[src/rtl/hazard_ctrl.sv]
// Pipeline hazard controller: load-use stall, branch flush and multi-cycle
// mult/div freeze, with a saturating count of inserted stall cycles.
//
// state  | meaning
// RUN    | normal issue; resolves branch, mult/div entry and load-use hazards
// MDWAIT | pipeline frozen while a mult/div occupies EX; Cnt==0 is the done cycle
module hazard_ctrl #(
    parameter int MULDIV_CYCLES = 4
) (
    input  logic        Clk,
    input  logic        Reset,
    input  logic        IDEX_MemRead,
    input  logic [4:0]  IDEX_RegisterRt,
    input  logic [4:0]  IFID_RegisterRs,
    input  logic [4:0]  IFID_RegisterRt,
    input  logic        IFID_UsesRt,
    input  logic        IDEX_MulDiv,
    input  logic        Branch_Taken,
    output logic        PC_Write,
    output logic        IFID_Write,
    output logic        IDEX_Write,
    output logic        IDEX_Bubble,
    output logic        EXMEM_Bubble,
    output logic        IFID_Flush,
    output logic        IDEX_Flush,
    output logic        MulDiv_Done,
    output logic        Busy,
    output logic [15:0] Stall_Count
);

    typedef enum logic {RUN, MDWAIT} state_t;

    // The entry cycle in RUN and the done cycle each take one EX cycle.
    localparam logic [3:0] CNT_LOAD = 4'(MULDIV_CYCLES - 2);

    state_t     state, stateNext;
    logic [3:0] cnt;
    logic       loadUse;
    logic       stallCycle;
    logic       loadCnt;

    assign loadUse = IDEX_MemRead && (IDEX_RegisterRt != 5'd0) &&
                     ((IDEX_RegisterRt == IFID_RegisterRs) ||
                      (IFID_UsesRt && (IDEX_RegisterRt == IFID_RegisterRt)));

    always_ff @(posedge Clk or negedge Reset) begin
        if (!Reset) begin
            state       <= RUN;
            cnt         <= 4'd0;
            Stall_Count <= 16'd0;
        end else begin
            state <= stateNext;
            if (loadCnt)
                cnt <= CNT_LOAD;
            else if (state == MDWAIT && cnt != 4'd0)
                cnt <= cnt - 4'd1;
            if (stallCycle && Stall_Count != 16'hFFFF)
                Stall_Count <= Stall_Count + 16'd1;
        end
    end

    always_comb begin
        stateNext    = state;
        loadCnt      = 1'b0;
        stallCycle   = 1'b0;
        PC_Write     = 1'b1;
        IFID_Write   = 1'b1;
        IDEX_Write   = 1'b1;
        IDEX_Bubble  = 1'b0;
        EXMEM_Bubble = 1'b0;
        IFID_Flush   = 1'b0;
        IDEX_Flush   = 1'b0;
        MulDiv_Done  = 1'b0;
        Busy         = 1'b0;
        case (state)
            RUN: begin
                if (Branch_Taken) begin
                    IFID_Flush = 1'b1;
                    IDEX_Flush = 1'b1;
                end else if (IDEX_MulDiv) begin
                    PC_Write     = 1'b0;
                    IFID_Write   = 1'b0;
                    IDEX_Write   = 1'b0;
                    EXMEM_Bubble = 1'b1;
                    stallCycle   = 1'b1;
                    loadCnt      = 1'b1;
                    stateNext    = MDWAIT;
                end else if (loadUse) begin
                    PC_Write    = 1'b0;
                    IFID_Write  = 1'b0;
                    IDEX_Bubble = 1'b1;
                    stallCycle  = 1'b1;
                end
            end
            MDWAIT: begin
                // Inputs are deliberately ignored: the frozen pipeline holds them.
                Busy = 1'b1;
                if (cnt == 4'd0) begin
                    MulDiv_Done = 1'b1;
                    stateNext   = RUN;
                end else begin
                    PC_Write     = 1'b0;
                    IFID_Write   = 1'b0;
                    IDEX_Write   = 1'b0;
                    EXMEM_Bubble = 1'b1;
                    stallCycle   = 1'b1;
                end
            end
            default: stateNext = RUN;
        endcase
    end

endmodule

[config.mk]
export PLATFORM = ihp-sg13g2
export DESIGN_NAME = hazard_ctrl
export DESIGN_NICKNAME = d
export VERILOG_FILES = /design/src/rtl/hazard_ctrl.sv
export SDC_FILE = /design/constraint.sdc
export NUM_CORES = 1
export LEC_CHECK = 0
export ABC_AREA = 0
export BUFFER_PORTS_ARGS = -buffer_cell sg13g2_buf_2
export CAP_MARGIN = 0
export CORE_MARGIN = 20
export CORE_UTILIZATION = 51
export CTS_CLUSTER_DIAMETER = 120
export DETAILED_ROUTE_END_ITERATION = 8
export GPL_ROUTABILITY_DRIVEN = 0
export GPL_TIMING_DRIVEN = 0
export PLACE_DENSITY = 0.92
export SLEW_MARGIN = 20
export SYNTH_ARGS = -nofsm -noshare
export SYNTH_HDL_FRONTEND = slang
export SYNTH_SLANG_ARGS = --single-unit
[constraint.sdc]
create_clock -name Clk -period 1.7 [get_ports Clk]
set_clock_uncertainty 0.05 [all_clocks]
set_input_delay 0.425 -clock Clk [delete_from_list [all_inputs] [get_ports Clk]]
set_output_delay 0.425 -clock Clk [all_outputs]
set_load 0.01 [all_outputs]
==> run metrics, run 1 <==
status complete, but fails checks; failing checks negative setup slack; critical path data arrival time 1.36 ns; Vias 1239; R2R Path End Stall_Count[14]; total power 0.001854 W; Post-Syn Instances 128; Yosys reg bits 21; Area Overhead vs Synth 34.79%; Critical Path Fanout Max 2; sequential fraction of the synthesis area 47.77%; Pwr Density 638.6 mW/mm^2; TritonCTS clock tree done; num rows 16; Antenna Nets Post-Route 0; largest net degree at the start of global routing 9; Pre-antenna DRT Iters 4; Worst Setup EP PC_Write; final wirelength 5877 um; Syn Nets 149; Worst setup EP type primary output; Cell Area, Synth 0.002154 mm^2; FF-to-FF path depth 6; Critical Path Source Type input port; FMAX 544.9 MHz; MaxCap Viol Count 0; worst-skew pair later-pin latency 0.20 ns; relative slew slack 90.65%; worst slew pin tran 0.2343 ns; Residual DRC 0; share of layout cells above drive strength 1 32.14%; vias in the first global route 1141; clock buffer depth 2; Iter 0 DRT Violations 181; worst r2r src Stall_Count[3]; Die Y 105.0 um; cts bufs inserted 5; DIE AREA 0.01102 mm^2; crit path launch IFID_RegisterRt[0]; Reg2Reg Setup Slack 0.15 ns; max-fanout violation count 0; Synth Flop Type dfrbpq_1; first-pass GRT wire length 8006 um; Final Hold Fails 0; peak supply drop 0.007006 V; Root Buffer buf_2; post-route minimum period 1.835 ns; chip width 105.0 um; setup TNS -0.7284 ns; Leak 85.45 nW; CTS sink cnt 21; Reg clk slew, reported paths around 0.070 ns; Crit Path Class input port to primary output; number of tapcells 0; period utilization 107.9%; Unique masters post-synth 29; Critical Path RT around 1.2 ns; Core Footprint around 0.004 mm^2; GRT overflow 0; final worst slack -0.1351 ns; Synth area leaders dfrbpq_1, xor2_1, xnor2_1; fill count roughly 170; post-synth top area share between 40% and 50%; IO buf count 45; wire per inst 29.98 um; Worst Hold Class register to register; Cell Area, Placed 0.002598 mm^2; IO Pins 46; Mapped Avg Cell Area ~17 um^2; initial antenna violation count 0; Setup violations, final 11; H-tree Lvls 2; initial core utilization between 50% and 60%; Final Net Count 216; Final Cell Area a little under 0.003 mm^2; HPWL after DPL 4236 um; Slew Limit Fails 0; gr usage total 6.869%; cell taking the most area after synthesis dfrbpq_1; ANT cells 0; YS warnings 1; hold_sp Stall_Count[10]; unrepaired setup endpoints after global routing yes; Via-to-Cell Ratio 6.321
[synth_stat cells, types with 3 or more instances]
master,n
and2_1,4
dfrbpq_1,21
inv_1,12
mux2_1,3
nand2_1,7
nand4_1,5
nor2_1,10
nor3_1,8
o21ai_1,6
or2_1,3
xnor2_1,7
xor2_1,16
[worst min-delay path by stage]
stage                       to  slack, ns  depth (start not counted)
6_report       Stall_Count[10]       0.26                          1
5_1_grt        Stall_Count[10]       0.29                          1
4_1_cts                 cnt[3]       0.26                          1
3_5_place_dp    Stall_Count[1]       0.24                          1
3_3_place_gp            cnt[3]       0.24                          1
2_1_floorplan           cnt[3]       0.23                          1
[area by class of cell]
type | count | area [um^2] | share of cell area, %
Sequential cell | 21 | 1029 | 35.44
Buffer | 4 | 32.66 | 1.125
Clock inverter | 3 | 16.33 | 0.5625
Clock buffer | 5 | 45.36 | 1.563
Inverter | 12 | 65.32 | 2.250
Timing Repair Buffer | 60 | 658.6 | 22.69
Multi-Input combinational cell | 91 | 1056 | 36.37
[flip-flops by register name, summed over array words and instances, names as in the netlist]
register,count
Stall_Count,16
cnt,4
state,1
[cells in the final DEF, fill, tap and decap left out, drive strengths merged]
| master | netlist | routed |
|---|---|---|
| buf | 4 | 69 |
| dfrbpq | 21 | 21 |
| xor2 | 16 | 16 |
| inv | 12 | 15 |
| nor2 | 10 | 10 |
| nor3 | 10 | 10 |
| xnor2 | 7 | 7 |
| nand2 | 7 | 7 |
| o21ai | 6 | 6 |
| nand4 | 5 | 5 |
| and2 | 5 | 5 |
| or2 | 3 | 3 |
| mux2 | 3 | 3 |
| nor4 | 3 | 3 |
| a21oi | 2 | 2 |
| a22oi | 2 | 2 |
| nand3 | 2 | 2 |
| nand2b | 2 | 2 |
| a21o | 2 | 2 |
| or3 | 1 | 1 |
| or4 | 1 | 1 |
| a221oi | 1 | 1 |
| and4 | 1 | 1 |
| nand3b | 1 | 1 |
| and3 | 1 | 1 |
[layer usage]
layer,up-vias,global-route usage [%],wire length [um]
Metal1,579,-,-
Metal2,561,20.22,3190
Metal3,97,8.369,2078
Metal4,2,0.6303,597
Metal5,-,0,11
[repair_timing]
action / in CTS / in global routing
endpoints found under the setup margin: 3 / 12
setup buffers: 3 / 7
gates resized for setup: 5 / 10
cloned: 0 / 0
hold buffers: 0 / 0
pin swaps: 6 / 7
[logic make-up (layout without fill, tap and decap cells)]
kind of cell           after synthesis  in the layout  share of synthesized area (%)
AO/OA/AOI/OAI                       13             13                          6.231
flip-flops                          21             21                          47.77
buffers and inverters               16             84                          4.549
multiplexers                         3              3                          2.527
XOR/XNOR                            23             23                          15.50
AND/OR/NAND/NOR                     52             52                          23.42
[power by group]
group	switching (W)	internal, W
sequential	0.000106	0.000867
combinational	0.000369	0.000334
clock	0.000114	0.0000642
[critical path, cell delays in order]
cell and delay [ns]:
buf_2 0.07, xor2_1 0.11, nor4_2 0.20, a22oi_1 0.15, o21ai_1 0.15, nand2_1 0.09
buf_1 0.08, buf_2 0.08
[metrics by stage]
stage / utilization (%) / hold slack (ns) / cells / setup WS [ns]
after detailed placement: 66.30 / 0.2448 / 178 / -0.1739
final: 74.07 / 0.2649 / 196 / -0.1351
after global routing: 74.07 / 0.2850 / 196 / -0.1887
after CTS: 70.28 / 0.2638 / 189 / -0.06729
after global placement: 65.37 / 0.2374 / 173 / -0.09585
after floorplan: - / 0.2257 / 128 / 0.08778
(Power assumes the default switching activity.)
==> run 2, diff against run 1 <==
- CTS_CLUSTER_SIZE: not set -> 7
- PLACE_DENSITY: 0.92 -> 0.81
==> run 2 against run 1 <==
Net effect: the run still ends with negative setup slack unresolved; final area grew 0.75%; sequential cell count stayed put; combinational power is 3.0% higher; register-to-register slack hardly changed; global-route usage hardly changed; critical path depth increased by 1; first-iteration DRC count is 53% lower; die area did not move; core utilization up 0.56 points; non-clock buffer count rose by 4; hold slack lost 0.010 ns; largest power group unchanged.
==> run metrics, run 2 (synthesized netlist as in run 1, its figures left out) <==
clock buffer depth 2 (unchanged); GRT overflow 0 (unchanged); Reg clk slew, reported paths 0.06 ns (about the same); Critical Path Source Type input port; unrepaired setup endpoints after global routing yes; critical path data arrival time 1.42 ns (+0.06 ns); Crit Path Class input port to primary output; Leak 83.07 nW (-2.8%); Largest regs Stall_Count x16, cnt x4, state x1; Pre-antenna DRT Iters 4 (unchanged); Slew Limit Fails 0 (unchanged); post-route minimum period 1.892 ns (+0.05660 ns); H-tree Lvls 2 (unchanged); Reg2Reg Setup Slack 0.15 ns (about the same); final hold slack 0.2549 ns (-0.01003 ns); final worst slack -0.1917 ns (-0.05660 ns); DIE AREA 0.01102 mm^2 (unchanged); vias in the first global route 1123 (-1.6%); Top reg by flops Stall_Count; MaxCap Viol Count 0 (unchanged); Critical Path Fanout Max 3 (+1); period utilization 111.3% (+3.3 points); R2R Path End Stall_Count[14]; max FFs per register 16 (unchanged); setup TNS -0.4788 ns (+0.2496 ns); hold_buf cts 0 (unchanged); Critical Path RT 1.22 ns (about the same); Residual DRC 0 (unchanged); failing checks negative setup slack; gr usage total 6.907% (+0.038 points); worst slew pin tran 0.2503 ns (+0.01593 ns); CTS sink cnt 21 (unchanged); Area Overhead vs Synth 35.80%; peak supply drop 0.007893 V (+13%); worst r2r src Stall_Count[3]; commonest non-fill, non-tap cell in the layout buf_2; Vias 1161 (-6.3%); IO Pins 46 (unchanged); cts bufs inserted 5 (unchanged); ANT cells 0 (unchanged); worst-skew pair later-pin latency 0.20 ns (about the same); status complete, but fails checks; Worst Setup EP PC_Write; relative slew slack 90.02% (-0.64 points); Die Y 105.0 um (unchanged); num rows 16 (unchanged); share of layout cells above drive strength 1 33.00% (+0.86 points); Iter 0 DRT Violations 85 (-53%); FMAX 528.6 MHz (-3.0%); final wirelength 5506 um (-6.3%); initial core utilization 54.95% (unchanged); chip width 105.0 um (unchanged); Worst Hold Class register to register; Via-to-Cell Ratio 5.805 (-8.2%); wire per inst 27.53 um (-8.2%); Final Hold Fails 0 (unchanged); IO buf count 45 (unchanged); Pwr Density 638.8 mW/mm^2 (about the same); FF-to-FF path depth 6 (unchanged); initial antenna violation count 0 (unchanged); commonest non-fill, non-tap cells in the layout buf_2, dfrbpq_1, buf_1; Worst setup EP type primary output; Antenna Nets Post-Route 0 (unchanged); max-fanout violation count 0 (unchanged); crit path launch IDEX_RegisterRt[2]; largest net degree at the start of global routing 9 (unchanged); TritonCTS clock tree done; number of tapcells 0 (unchanged); first-pass GRT wire length 7941 um (-0.81%); Root Buffer buf_2; Final Net Count 220 (+1.9%); Setup violations, final 7 (-4); Util after Layout 74.63% (+0.56 points); Core Footprint 0.003919 mm^2 (unchanged)
==> run 2: worst min-delay path by stage <==
| stage | from | end | slack, ns | cells past startpoint |
|---|---|---|---|---|
| 3_5_place_dp | Stall_Count[5] | Stall_Count[5] | 0.24 | 1 |
| 2_1_floorplan | cnt[3] | cnt[3] | 0.23 | 1 |
| 5_1_grt | Stall_Count[5] | Stall_Count[5] | 0.27 | 1 |
| 4_1_cts | Stall_Count[5] | Stall_Count[5] | 0.26 | 1 |
| 6_report | Stall_Count[5] | Stall_Count[5] | 0.25 | 1 |
| 3_3_place_gp | Stall_Count[1] | Stall_Count[1] | 0.24 | 1 |
==> run 2: report_power, final <==
group          switching [W]  internal, W  total, W
combinational       0.000370     0.000354  0.000724
sequential          0.000103     0.000867  0.000970
clock               0.000110    0.0000642  0.000175
==> run 2: routing by layer <==
metal	GRT usage, %	up-vias	wire length, um
Metal4	0.7654	0	395
Metal3	8.536	54	2001
Metal2	20.04	519	3109
Metal5	0	-	0
Metal1	-	588	-
==> run 2: cell type report <==
type,count,area [um^2]
clock buffer,5,45.36
sequential,21,1029
buffer,4,32.66
clock inverter,3,16.33
multi-input combinational,91,1067
inverter,12,65.32
fill,173,994.3
timing repair buffer,64,669.5
==> run 2: through the flow <==
stage | std cells | setup WS [ns] | total power [W] | cell area (um^2)
4_1_cts | 197 | -0.05932 | 0.001804 | 2800
3_5_place_dp | 178 | -0.1583 | 0.001610 | 2598
5_1_grt | 200 | -0.2499 | 0.001968 | 2925
3_3_place_gp | 173 | -0.1050 | 0.001550 | 2562
2_1_floorplan | 128 | 0.08778 | 0.001314 | 2154
6_report | 200 | -0.1917 | 0.001868 | 2925
==> run 2: worst max-delay path, cell delays in order <==
cell	delay (ns)
buf_16	0.06
xor2_1	0.11
nor4_2	0.19
a22oi_1	0.14
o21ai_1	0.15
buf_1	0.11
nand2_2	0.06
buf_1	0.08
buf_2	0.08
==> run 2: what timing repair did <==
item | CTS | global route
endpoints found under the setup margin | 2 | 15
pin swaps | 5 | 9
setup buffers | 11 | 8
gates resized for setup | 5 | 13
cloned | 0 | 0
